<file path="src/rtl/icache_refill_ctrl.sv">
// rtl/icache_refill_ctrl.sv - set-associative icache refill, drain and flush sequencer
module icache_refill_ctrl #(
    parameter int NUM_WAYS       = 2,
    parameter int BEATS_PER_LINE = 4,
    parameter int NUM_SETS       = 64,
    localparam int BEAT_W = (BEATS_PER_LINE > 1) ? $clog2(BEATS_PER_LINE) : 1,
    localparam int WAY_W  = (NUM_WAYS > 1) ? $clog2(NUM_WAYS) : 1,
    localparam int SET_W  = (NUM_SETS > 1) ? $clog2(NUM_SETS) : 1
) (
    input  logic                clk_i,
    input  logic                rst_ni,
    input  logic                if2icache_req_i,
    input  logic                if2icache_req_kill_i,
    input  logic                imem_sel_i,
    input  logic [NUM_WAYS-1:0] hit_way_i,
    output logic                icache2if_ack_o,
    input  logic                flush_i,
    output logic                flush_busy_o,
    output logic                icache2mem_req_o,
    input  logic                mem2icache_ack_i,
    output logic                cache_we_o,
    output logic [WAY_W-1:0]    cache_way_o,
    output logic [BEAT_W-1:0]   refill_beat_o,
    output logic                cache_valid_set_o,
    output logic                cache_valid_clr_o,
    output logic [SET_W-1:0]    flush_set_o
);

    localparam logic [1:0] ST_IDLE   = 2'd0;
    localparam logic [1:0] ST_REFILL = 2'd1;
    localparam logic [1:0] ST_DRAIN  = 2'd2;
    localparam logic [1:0] ST_FLUSH  = 2'd3;

    logic [1:0]        state_q, state_d;
    logic [BEAT_W-1:0] beat_q, beat_d;
    logic [SET_W-1:0]  set_q, set_d;
    logic [WAY_W-1:0]  victim_q, victim_d;
    logic [WAY_W-1:0]  way_q, way_d;
    logic              pend_q, pend_d;
    logic              ack_q, ack_d;

    logic any_hit;
    logic lookup_ok;
    logic hit;
    logic miss;
    logic last_beat;
    logic last_set;
    logic [WAY_W-1:0] victim_next;

    assign any_hit      = |hit_way_i;
    assign flush_busy_o = pend_q | (state_q == ST_FLUSH);
    assign lookup_ok    = if2icache_req_i & imem_sel_i & (state_q == ST_IDLE) & ~flush_busy_o;
    assign hit          = lookup_ok & any_hit;
    assign miss         = lookup_ok & ~any_hit;
    assign ack_d        = hit & ~if2icache_req_kill_i;
    assign last_beat    = (beat_q == BEAT_W'(BEATS_PER_LINE - 1));
    assign last_set     = (set_q == SET_W'(NUM_SETS - 1));
    // A direct-mapped cache has a single way, so the pointer never moves.
    assign victim_next  = (NUM_WAYS > 1) ? victim_q + WAY_W'(1) : '0;

    always_comb begin
        state_d           = state_q;
        beat_d            = beat_q;
        set_d             = set_q;
        victim_d          = victim_q;
        way_d             = way_q;
        pend_d            = pend_q | (flush_i & (state_q != ST_FLUSH));
        icache2mem_req_o  = 1'b0;
        cache_we_o        = 1'b0;
        cache_valid_set_o = 1'b0;
        cache_valid_clr_o = 1'b0;
        case (state_q)
            ST_IDLE: begin
                if (pend_q) begin
                    state_d = ST_FLUSH;
                end else if (miss && !if2icache_req_kill_i) begin
                    state_d = ST_REFILL;
                    way_d   = victim_q;
                end
            end
            ST_REFILL: begin
                icache2mem_req_o = 1'b1;
                if (mem2icache_ack_i) begin
                    cache_we_o = 1'b1;
                    if (last_beat) begin
                        cache_valid_set_o = 1'b1;
                        beat_d            = '0;
                        victim_d          = victim_next;
                        state_d           = ST_IDLE;
                    end else begin
                        beat_d = beat_q + BEAT_W'(1);
                    end
                end
                // Memory cannot abort a line read, so a redirect only stops the writes.
                if ((if2icache_req_kill_i || !imem_sel_i) && !(mem2icache_ack_i && last_beat)) begin
                    state_d = ST_DRAIN;
                end
            end
            ST_DRAIN: begin
                icache2mem_req_o = 1'b1;
                if (mem2icache_ack_i) begin
                    if (last_beat) begin
                        beat_d  = '0;
                        state_d = ST_IDLE;
                    end else begin
                        beat_d = beat_q + BEAT_W'(1);
                    end
                end
            end
            default: begin
                cache_valid_clr_o = 1'b1;
                if (last_set) begin
                    set_d   = '0;
                    pend_d  = 1'b0;
                    state_d = ST_IDLE;
                end else begin
                    set_d = set_q + SET_W'(1);
                end
            end
        endcase
    end

    always_ff @(posedge clk_i or negedge rst_ni) begin
        if (!rst_ni) begin
            state_q  <= ST_IDLE;
            beat_q   <= '0;
            set_q    <= '0;
            victim_q <= '0;
            way_q    <= '0;
            pend_q   <= 1'b0;
            ack_q    <= 1'b0;
        end else begin
            state_q  <= state_d;
            beat_q   <= beat_d;
            set_q    <= set_d;
            victim_q <= victim_d;
            way_q    <= way_d;
            pend_q   <= pend_d;
            ack_q    <= ack_d;
        end
    end

    assign icache2if_ack_o = ack_q;
    assign cache_way_o     = way_q;
    assign refill_beat_o   = beat_q;
    assign flush_set_o     = set_q;

endmodule

</file>
<file path="config.mk">
export PLATFORM = asap7
export DESIGN_NAME = icache_refill_ctrl
export DESIGN_NICKNAME = d
export VERILOG_FILES = /design/src/rtl/icache_refill_ctrl.sv
export SDC_FILE = /design/constraint.sdc
export NUM_CORES = 1
export LEC_CHECK = 0
export ABC_AREA = 1
export ABC_CLOCK_PERIOD_IN_PS = 270
export BUFFER_PORTS_ARGS = -buffer_cell BUFx2_ASAP7_75t_R
export CORE_UTILIZATION = 50
export CORNER = BC
export CTS_BUF_LIST = BUFx2_ASAP7_75t_R
export DETAILED_ROUTE_END_ITERATION = 8
export GPL_TIMING_DRIVEN = 0
export HOLD_SLACK_MARGIN = 3.0
export PLACE_DENSITY_LB_ADDON = 0.1
export SYNTH_ARGS = -nofsm -noshare
export SYNTH_HDL_FRONTEND = slang
export SYNTH_SLANG_ARGS = --single-unit
</file>
<file path="constraint.sdc">
# times in ps, capacitances in fF
create_clock -name clk_i -period 270 [get_ports clk_i]
set_input_delay 54 -clock clk_i [delete_from_list [all_inputs] [get_ports clk_i]]
set_output_delay 54 -clock clk_i [all_outputs]
set_load 10 [all_outputs]
</file>
==> qor.csv, run 1 <==
stage,metric,value,unit
yosys,top-count cell post-synth,INVx1,
detailed_routing,DR DRC count,0,
setup_path,CP startpoint kind,register,
power_and_ir_drop,Clk pwr share,41.1,%
sta,final period utilization,83.4,%
floorplanning,core box area,24.4,um^2
yosys,register bit total from synthesis,14,
setup_path,CP arrival,171,ps
global_route,gr ovfl total,0,
yosys,Post-synth top cells,"INVx1, DFFASRHQNx1, NOR2x1, NAND2x1, NAND3x1",
finish,post-layout instance area,16.5,um^2
clock_tree,CTS tree,built,
clock_tree,htree depth,1,
global_route,GR peak layer,M2,
setup_path,Crit Path Max Fanout,6,
clock_tree,number of buffers created by CTS,3,
yosys,Cell variety after synth,20,
sta,final setup fails,0,
clock_tree,post-cts resize count,0,
detailed_routing,drt pass-1 iters,2,
clock_tree,Clock Path Buffers,2,
yosys,Ys Warns,1,
placed_design,dpl hpwl,163,um
setup_path,CP Capture Type,output pin,
global_route,all-layer global routing usage,5.57,%
power_and_ir_drop,pwr dens,6400,nW/um^2
power_and_ir_drop,worst IR drop on VDD,0.00313,V
global_route,M3 GRT Util,10.7,%
finish,area grow syn2layout,27.7,%
finish,ratio of cells with drive above 1 in the final layout,34.6,%
sta,Peak Freq,4440,MHz
floorplanning,row cnt,18,
clock_tree,worst skew pair latency,32,ps
finish,nets@finish,140,
yosys,leading area contributor after synthesis,DFFASRHQNx1,
floorplanning,die height,7.08,um
sta,Tmin final,225,ps
global_route,first-pass GRT wire length,355,um
floorplanning,num ports,24,
yosys,async set-reset flop share out of synthesis,100,%
clock_tree,"Hold-fix buffers, CTS",0,
detailed_routing,Detail Route Antenna Nets,0,
sta,RSZ-0062 raised after global routing,no,
global_route,GR Util M2,11.2,%
floorplanning,DIE AREA,50.1,um^2
detailed_routing,via count,819,
yosys,top post-synthesis cells by area,"DFFASRHQNx1, NAND3x1, NOR2x1",
placed_design,routability cong.,0.484,
power_and_ir_drop,switching pwr,33.6,uW
placed_design,port buffer count,23,
global_route,M4 GRT Util,2.42,%
detailed_routing,DRT iter0 DRCs,29,
power_and_ir_drop,combinational power share,8.6,%
clock_tree,clk slew on worst S/H paths,20,ps
floorplanning,die span in x,7.08,um
yosys,Mean Syn Cell Area,0.143,um^2
detailed_routing,vias per cell,4.93,
setup_path,WS Path Type,reg -> out,
yosys,share of the synthesized area in the top cell type,41.1,%
flow_run,maxcap violations,0,
finish,ANT cells,0,
clock_tree,CTS sink count,14,
power_and_ir_drop,Pwr Total,105,uW
power_and_ir_drop,share of power burned in registers,50.3,%
clock_tree,Root Buffer,BUFx2,
yosys,sequential fraction of the synthesis area,41.1,%
sta,TNS Setup,0,ps
sta,worst slew pin tran,45.4,ps
detailed_routing,drt total wl,202,um
sta,Final Hold Fails,0,
sta,clk_skew,2.26,ps
global_route,vias in the first global route,858,
power_and_ir_drop,leakage,0.00921,uW
yosys,Synth Instances,90,
sta,Slew headroom,85.8,%
floorplanning,initial core utilization,52.9,%
sta,"Slew Viols, Final",0,
detailed_routing,Routed WL per cell,1.22,um
clock_tree,post-CTS setup buffer count,0,
yosys,Mapped Area,12.9,um^2
setup_path,WP data required,216,ps
run_status,status,"finished, final reports clean",
placed_design,dpl cell area,16.2,um^2
finish,# fillers,146,
yosys,ys flop type,DFFASRHQNx1,
power_and_ir_drop,switching part of the total,31.8,%
global_route,largest net degree at the start of global routing,15,
power_and_ir_drop,Power Internal,71.9,uW
worst_hold_path,HP Class,in -> async,
-- per-stage QoR --
stage	utilization (%)	worst slack, ps	instances	hold slack, ps
after CTS	67.5	44.2	166	24.6
after floorplan	-	78.6	103	37.1
after global placement	66.4	77.7	162	41.6
after global routing	67.5	37.4	166	23.1
after detailed placement	66.4	77.6	162	42.2
final	67.5	44.8	166	24.6
-- cells in the final DEF, fill, tap and decap left out, types with 5 or more instances in the layout --
cell type,synthesis,routed
NOR2x1,10,10
NAND2x1,9,9
BUFx2,0,26
XOR2x1,5,5
INVx1,15,15
DFFASRHQNx1,14,14
NAND3x1,6,6
TIEHIx1,1,14
-- area by class of cell --
| cell class | instances | area, um^2 | area share, % |
|---|---|---|---|
| clock buffers | 3 | 0.219 | 1.33 |
| tie cells | 14 | 0.612 | 3.72 |
| multi-input cells | 54 | 6.36 | 38.6 |
| repair buffers | 23 | 1.68 | 10.2 |
| well taps | 36 | 1.05 | 6.37 |
| flip-flops and latches | 14 | 5.31 | 32.2 |
| inverters | 19 | 0.904 | 5.49 |
| plain buffers | 2 | 0.292 | 1.77 |
| clock inverters | 1 | 0.0583 | 0.354 |
-- routing by layer --
metal / share of wire, % / up-vias / wire length (um)
M6: 0 / 0 / 0
M4: 8.4 / 15 / 17
M5: 5.4 / 0 / 11
M2: 40 / 446 / 80
M1: - / 325 / -
M7: 0 / - / 0
M3: 46 / 33 / 92
-- flip-flops by register name (all words and copies together) (netlist names) --
register / cells
icache2if_ack_o: 1
refill_beat_o: 2
victim_q: 1
cache_way_o: 1
flush_set_o: 6
pend_q: 1
state_q: 2
-- worst max-delay path: stages, from the launching register on --
cell	delay (ps)
DFFASRHQNx1	44
BUFx6f	18
INVx2	10
NOR2x1	13
INVx1	13
NOR2x2	12
BUFx2	27
-- cell families after synthesis --
group / after synthesis / synth area share [%]
AND/OR/NAND/NOR: 37 / 31.3
buffers and inverters: 21 / 9.27
other: 1 / 0.339
flip-flops: 14 / 41.1
XOR/XNOR: 7 / 9.27
AO/OA/AOI/OAI: 10 / 8.70
-- power groups by stage --
stage	sequential (uW)	clock (uW)	combinational, uW
3_3_place_gp	54.7	0	8.95
3_5_place_dp	54.7	0	9.08
5_1_grt	53.0	46.9	9.72
6_report	53.1	43.4	9.08
2_1_floorplan	54.7	0	3.94
4_1_cts	53.0	44.1	9.09
-- worst paths after layout --
check / startpoint / to / slack [ps] / depth (start not counted)
hold / removal: rst_ni / state_q[1] / 25 / 1
setup / recovery: state_q[1] / cache_valid_set_o / 45 / 6
min in group clk_i: flush_i / pend_q / 35 / 3
setup reg to reg: flush_set_o[2] / pend_q / 127 / 4
hold reg to reg: flush_set_o[4] / flush_set_o[4] / 43 / 1
max in group asynchronous: rst_ni / flush_set_o[4] / 236 / 1
Note: power is estimated with default switching activity, not from simulation.
==> inputs of run 2 (changes only) <==
--- a/config.mk
+++ b/config.mk
@@ -6,7 +6,7 @@
 export NUM_CORES = 1
 export LEC_CHECK = 0
 export ABC_AREA = 1
-export ABC_CLOCK_PERIOD_IN_PS = 270
+export ABC_CLOCK_PERIOD_IN_PS = 210
 export BUFFER_PORTS_ARGS = -buffer_cell BUFx2_ASAP7_75t_R
 export CORE_UTILIZATION = 50
 export CORNER = BC
==> constraint.sdc (replaced) <==
# times in ps, capacitances in fF
create_clock -name clk_i -period 210 [get_ports clk_i]
set_input_delay 42 -clock clk_i [delete_from_list [all_inputs] [get_ports clk_i]]
set_output_delay 42 -clock clk_i [all_outputs]
set_load 10 [all_outputs]
==> run 2 against run 1 <==
Sequential share of layout area shrank 0.20 points. Clock power grew 28%. Wire length is the same. Largest power group unchanged. Clock-buffer cell count is the same. Final area grew 0.62%. First-iteration DRC count shrank 10%.
==> qor.csv, run 2 (same netlist as run 1, synthesis figures left out) <==
stage,metric,value,unit,change
run_status,status,"finished, final reports clean",,
finish,ratio of cells with drive above 1 in the final layout,35.4,%,+0.77 points
floorplanning,row cnt,18,,unchanged
worst_hold_path,HP Class,in -> async,,
global_route,gr ovfl total,0,,unchanged
clock_tree,htree depth,1,,unchanged
clock_tree,Root Buffer,BUFx2,,
clock_tree,clk slew on worst S/H paths,20,ps,about the same
floorplanning,DIE AREA,50.1,um^2,unchanged
detailed_routing,Routed WL per cell,1.22,um,unchanged
global_route,first-pass GRT wire length,355,um,unchanged
sta,"Slew Viols, Final",0,,unchanged
detailed_routing,drt total wl,202,um,unchanged
sta,Peak Freq,4870,MHz,
detailed_routing,drt pass-1 iters,3,,+1
detailed_routing,WL M3,95,um,+3.3%
setup_path,Max stage delay on crit path,44,ps,about the same
clock_tree,CTS sink count,14,,unchanged
sta,TNS Setup,0,ps,unchanged
power_and_ir_drop,worst IR drop on VDD,0.00401,V,+28%
floorplanning,num ports,24,,unchanged
detailed_routing,WL M2,80,um,unchanged
finish,Sequential Area,5.31,um^2,unchanged
setup_path,WS Path Type,reg -> out,,
detailed_routing,Max Used Layer,M5,,
setup_path,CP Capture Type,output pin,,
placed_design,routability cong.,0.484,,unchanged
clock_tree,post-CTS setup buffer count,0,,unchanged
setup_path,slowest cell on the critical path,DFFASRHQNx1,,
finish,area grow syn2layout,28.5,%,
setup_path,Bufs and invs on worst path,3,,-1
setup_path,CP arrival,163,ps,-8 ps
clock_tree,CTS tree,built,,
finish,area of the multi-input gates,6.36,um^2,unchanged
sta,smallest hold slack,12.7,ps,-11.9 ps
detailed_routing,DRT iter0 DRCs,26,,-10%
global_route,all-layer global routing usage,5.57,%,unchanged
sta,Tmin final,205,ps,
setup_path,FF-to-FF End,pend_q,,
finish,"most common cell after layout, fill and taps aside",BUFx2,,
finish,max reg flops,6,,unchanged
detailed_routing,vias per cell,4.87,,-1.2%
setup_path,Crit Path Max Fanout,6,,unchanged
sta,final setup fails,0,,unchanged
finish,# fillers,152,,+4.1%
setup_path,critical path cell sequence,"BUFx6f, INVx2, NOR2x1, AND2x2, BUFx2",,
sta,clk_skew,2.46,ps,+0.202 ps
clock_tree,Clock Path Buffers,2,,unchanged
sta,final period utilization,97.8,%,
detailed_routing,Detail Route Antenna Nets,0,,unchanged
setup_path,reg2reg path depth,4,,unchanged
floorplanning,core box area,24.4,um^2,unchanged
setup_path,CP startpoint kind,register,,
global_route,vias in the first global route,858,,unchanged
global_route,largest net degree at the start of global routing,15,,unchanged
clock_tree,number of buffers created by CTS,3,,unchanged
sta,Final Hold Fails,0,,unchanged
finish,ANT cells,0,,unchanged
floorplanning,initial core utilization,52.9,%,unchanged
detailed_routing,via count,809,,-1.2%
flow_run,maxcap violations,0,,unchanged
power_and_ir_drop,pwr dens,8180,nW/um^2,+28%
power_and_ir_drop,Pwr Total,136,uW,+29%
sta,RSZ-0062 raised after global routing,yes,,
sta,worst slew pin tran,45.8,ps,+0.432 ps
setup_path,reg2reg start,flush_set_o[2],,
placed_design,dpl hpwl,163,um,unchanged
detailed_routing,WL M4,15,um,-12%
floorplanning,die span in x,7.08,um,unchanged
finish,nets@finish,140,,unchanged
setup_path,"setup slack, reg-to-reg",68,ps,-59 ps
setup_path,critical path's top delay family,buffers and inverters,,
detailed_routing,DR DRC count,0,,unchanged
sta,Slew headroom,85.7,%,-0.14 points
placed_design,port buffer count,23,,unchanged
floorplanning,die height,7.08,um,unchanged
clock_tree,"Hold-fix buffers, CTS",0,,unchanged
clock_tree,worst skew pair latency,32,ps,about the same
setup_path,WP data required,168,ps,-48 ps
power_and_ir_drop,leakage,0.00944,uW,+2.6%
finish,most frequent cells in the layout,"BUFx2, INVx1, DFFASRHQNx1, TIEHIx1, NOR2x1",,
==> run 2: stage by stage <==
stage | worst slack (ps) | util [%] | instances | cell area (um^2)
after global placement | 35.6 | 66.4 | 162 | 16.2
after floorplan | 30.6 | - | 103 | 13.5
after global routing | -0.980 | 67.9 | 166 | 16.6
final | 4.52 | 67.9 | 166 | 16.6
after detailed placement | 34.4 | 66.4 | 162 | 16.2
after CTS | 0.461 | 67.6 | 166 | 16.5
==> run 2: how the worst max path moves through the flow <==
stage                    start                end  slack, ps  depth (start not counted)
global placement    state_q[1]  cache_valid_set_o         36                          6
detailed placement  state_q[1]  cache_valid_set_o         34                          6
finish              state_q[1]         cache_we_o          5                          5
global route        state_q[0]       flush_busy_o         -1                          5
floorplan           state_q[0]       flush_busy_o         31                          4
CTS                 state_q[1]  cache_valid_set_o        0.5                          6
==> run 2: final cells by class <==
cell class                 count  share of cell area [%]
timing repair buffer          23                    10.6
sequential                    14                    32.0
buffer                         2                    1.76
clock buffer                   3                    1.32
clock inverter                 1                   0.352
tie                           14                    3.69
multi-input combinational     54                    38.3
tap                           36                    6.33
inverter                      19                    5.54
==> run 2: repair_timing <==
| item | 4_1_cts | 5_1_grt |
|---|---|---|
| gates resized for setup | 1 | 4 |
| setup endpoints to repair | 1 | 2 |
| endpoints found under the hold margin | 0 | 0 |
==> run 2: report_power, final <==
group / internal, uW / switching, uW
sequential: 68.2 / 0
combinational: 3.35 / 8.31
clock: 20.9 / 34.8
==> run 2: routing by layer <==
| layer | vias to the layer above | GRT usage, % |
|---|---|---|
| M5 | 0 | 3.24 |
| M2 | 440 | 11.2 |
| M3 | 30 | 10.7 |
| M4 | 14 | 2.42 |
| M7 | - | 0 |
| M1 | 325 | - |
| M6 | 0 | 0 |
==> inputs of run 3 (changes only) <==
--- a/config.mk
+++ b/config.mk
@@ -7,14 +7,14 @@
 export LEC_CHECK = 0
 export ABC_AREA = 1
 export ABC_CLOCK_PERIOD_IN_PS = 210
-export BUFFER_PORTS_ARGS = -buffer_cell BUFx2_ASAP7_75t_R
 export CORE_UTILIZATION = 50
 export CORNER = BC
 export CTS_BUF_LIST = BUFx2_ASAP7_75t_R
 export DETAILED_ROUTE_END_ITERATION = 8
+export DONT_BUFFER_PORTS = 1
 export GPL_TIMING_DRIVEN = 0
 export HOLD_SLACK_MARGIN = 3.0
-export PLACE_DENSITY_LB_ADDON = 0.1
+export PLACE_DENSITY = 0.72
 export SYNTH_ARGS = -nofsm -noshare
 export SYNTH_HDL_FRONTEND = slang
 export SYNTH_SLANG_ARGS = --single-unit
==> run 3 against run 2 <==
First-iteration DRC count decreased by 92%. Worst hold slack got worse by 1.8 ps. Utilization decreased by 3.6 points. Critical path depth decreased by 1. Wire length decreased by 2.0%. Combinational power decreased by 34%. Clock power about the same. Via count decreased by 8.2%. Total power decreased by 3.1%.
==> qor.csv, run 3 (same netlist as run 1, synthesis figures left out) <==
stage,metric,value,unit,change
power_and_ir_drop,leakage,0.00863,uW,-8.6%
sta,Tmin final,205,ps,-0.0136 ps
clock_tree,worst skew pair latency,32,ps,about the same
finish,"most common cell after layout, fill and taps aside",INVx1,,
setup_path,CP startpoint kind,register,,
setup_path,"setup slack, reg-to-reg",32,ps,-36 ps
floorplanning,die height,7.08,um,unchanged
detailed_routing,vias per cell,4.92,,+0.97%
setup_path,WS Path Type,reg -> out,,
global_route,largest net degree at the start of global routing,15,,unchanged
sta,final setup fails,0,,unchanged
power_and_ir_drop,pwr dens,8380,nW/um^2,+2.4%
detailed_routing,WL M4,18,um,+20%
worst_hold_path,hold_sp,flush_i,,
sta,clk_skew,2.48,ps,+0.0239 ps
worst_hold_path,HP Class,in -> reg,,
power_and_ir_drop,worst IR drop on VDD,0.00345,V,-14%
setup_path,CP arrival,163,ps,about the same
floorplanning,core box area,24.4,um^2,unchanged
global_route,gr ovfl total,0,,unchanged
flow_run,maxcap violations,0,,unchanged
run_status,status,"finished, final reports clean",,
sta,final period utilization,97.8,%,about the same
clock_tree,Root Buffer,BUFx2,,
clock_tree,number of buffers created by CTS,3,,unchanged
finish,Finished Core Util,64.3,%,-3.6 points
setup_path,CP Capture Type,output pin,,
detailed_routing,drt total wl,198,um,-2.0%
finish,area grow syn2layout,21.6,%,
detailed_routing,DRT iter0 DRCs,2,,-92%
setup_path,reg2reg path depth,5,,+1
detailed_routing,DR DRC count,0,,unchanged
detailed_routing,Detail Route Antenna Nets,0,,unchanged
floorplanning,initial core utilization,52.9,%,unchanged
detailed_routing,drt pass-1 iters,2,,-1
setup_path,reg2reg start,state_q[0],,
finish,most frequent cells in the layout,"INVx1, DFFASRHQNx1, TIEHIx1",,
setup_path,Crit Path Max Fanout,8,,+2
worst_hold_path,hold endpoint,pend_q,,
clock_tree,clk slew on worst S/H paths,20,ps,about the same
sta,Final WS setup,4.53,ps,+0.0136 ps
placed_design,dpl hpwl,158,um,-3.3%
placed_design,port buffer count,0,,-100%
global_route,first-pass GRT wire length,339,um,-4.5%
sta,"Slew Viols, Final",0,,unchanged
clock_tree,CTS tree,built,,
sta,Slew headroom,73.3,%,-12 points
detailed_routing,WL M3,100,um,+5.3%
floorplanning,DIE AREA,50.1,um^2,unchanged
finish,ANT cells,0,,unchanged
worst_hold_path,worst hold path depth,2,,
sta,RSZ-0062 raised after global routing,yes,,
detailed_routing,WL M2,62,um,-23%
clock_tree,CTS sink count,14,,unchanged
placed_design,dpl ws,23.9,ps,-10.6 ps
finish,max reg flops,6,,unchanged
global_route,vias in the first global route,781,,-9.0%
detailed_routing,Routed WL per cell,1.31,um,+7.8%
floorplanning,die span in x,7.08,um,unchanged
detailed_routing,via count,743,,-8.2%
clock_tree,Clock Path Buffers,2,,unchanged
finish,nets@finish,125,,-11%
placed_design,routability cong.,0.492,,+1.6%
setup_path,WP data required,168,ps,about the same
sta,Peak Freq,4870,MHz,about the same
sta,Final Hold Fails,0,,unchanged
global_route,all-layer global routing usage,5.44,%,-0.13 points
clock_tree,htree depth,1,,unchanged
finish,ratio of cells with drive above 1 in the final layout,27.8,%,-7.6 points
sta,worst slew pin tran,85.5,ps,+39.7 ps
floorplanning,row cnt,18,,unchanged
setup_path,FF-to-FF End,refill_beat_o[0],,
floorplanning,num ports,24,,unchanged
[run 3: worst max-delay path: stages, from the launching register on]
cell,delay [ps]
DFFASRHQNx1,45
BUFx6f,18
NOR2x2,31
INVx3,12
NAND2x2,22
[run 3: area by class of cell]
class / instances / area (um^2)
fill: 141 / 8.72
multi-input combinational: 54 / 6.55
sequential: 14 / 5.31
tap: 36 / 1.05
inverter: 19 / 0.919
timing repair buffer: 8 / 0.685
tie: 14 / 0.612
buffer: 2 / 0.292
clock buffer: 3 / 0.219
clock inverter: 1 / 0.0583
[run 3: metrics by stage]
step	setup TNS, ps	hold WS, ps	power [uW]	cells	area (um^2)
finish	0	10.9	131	151	15.7
global route	-1.74	9.59	136	151	15.7
CTS	0	10.3	132	145	15.2
detailed placement	0	25.4	75.6	139	14.5
global placement	0	25.4	75.5	139	14.5
floorplan	0	25.1	75.4	103	13.5
[run 3: report_power, final]
part           total, uW  switching, uW  internal (uW)
clock network       55.5           34.6           20.9
logic               7.70           6.56           1.14
registers           68.2              0           68.2
total                131           41.2           90.2
[run 3: worst max path at each step]
stage / start / end / slack, ps / cells past startpoint
floorplan: state_q[0] / flush_busy_o / 31 / 4
global placement: state_q[0] / flush_busy_o / 24 / 4
detailed placement: state_q[1] / flush_busy_o / 24 / 4
CTS: state_q[1] / flush_busy_o / 1 / 4
global route: state_q[1] / flush_busy_o / -2 / 4
finish: state_q[1] / flush_busy_o / 5 / 4
[run 3: per-layer routing]
layer	up-vias	GRT usage, %	share of wire, %
M7	-	0	0
M6	0	0	0
M5	0	3.50	8.6
M4	19	2.42	9.1
M3	35	10.8	51
M2	397	10.2	31
M1	292	-	-
[run 3: repair_timing]
item / 4_1_cts / 5_1_grt
pin swaps: 3 / 2
hold endpoints to repair: 14 / 0
endpoints found under the setup margin: 2 / 2
hold buffers: 1 / 0
gates resized for setup: 3 / 0
setup buffers: 1 / 6
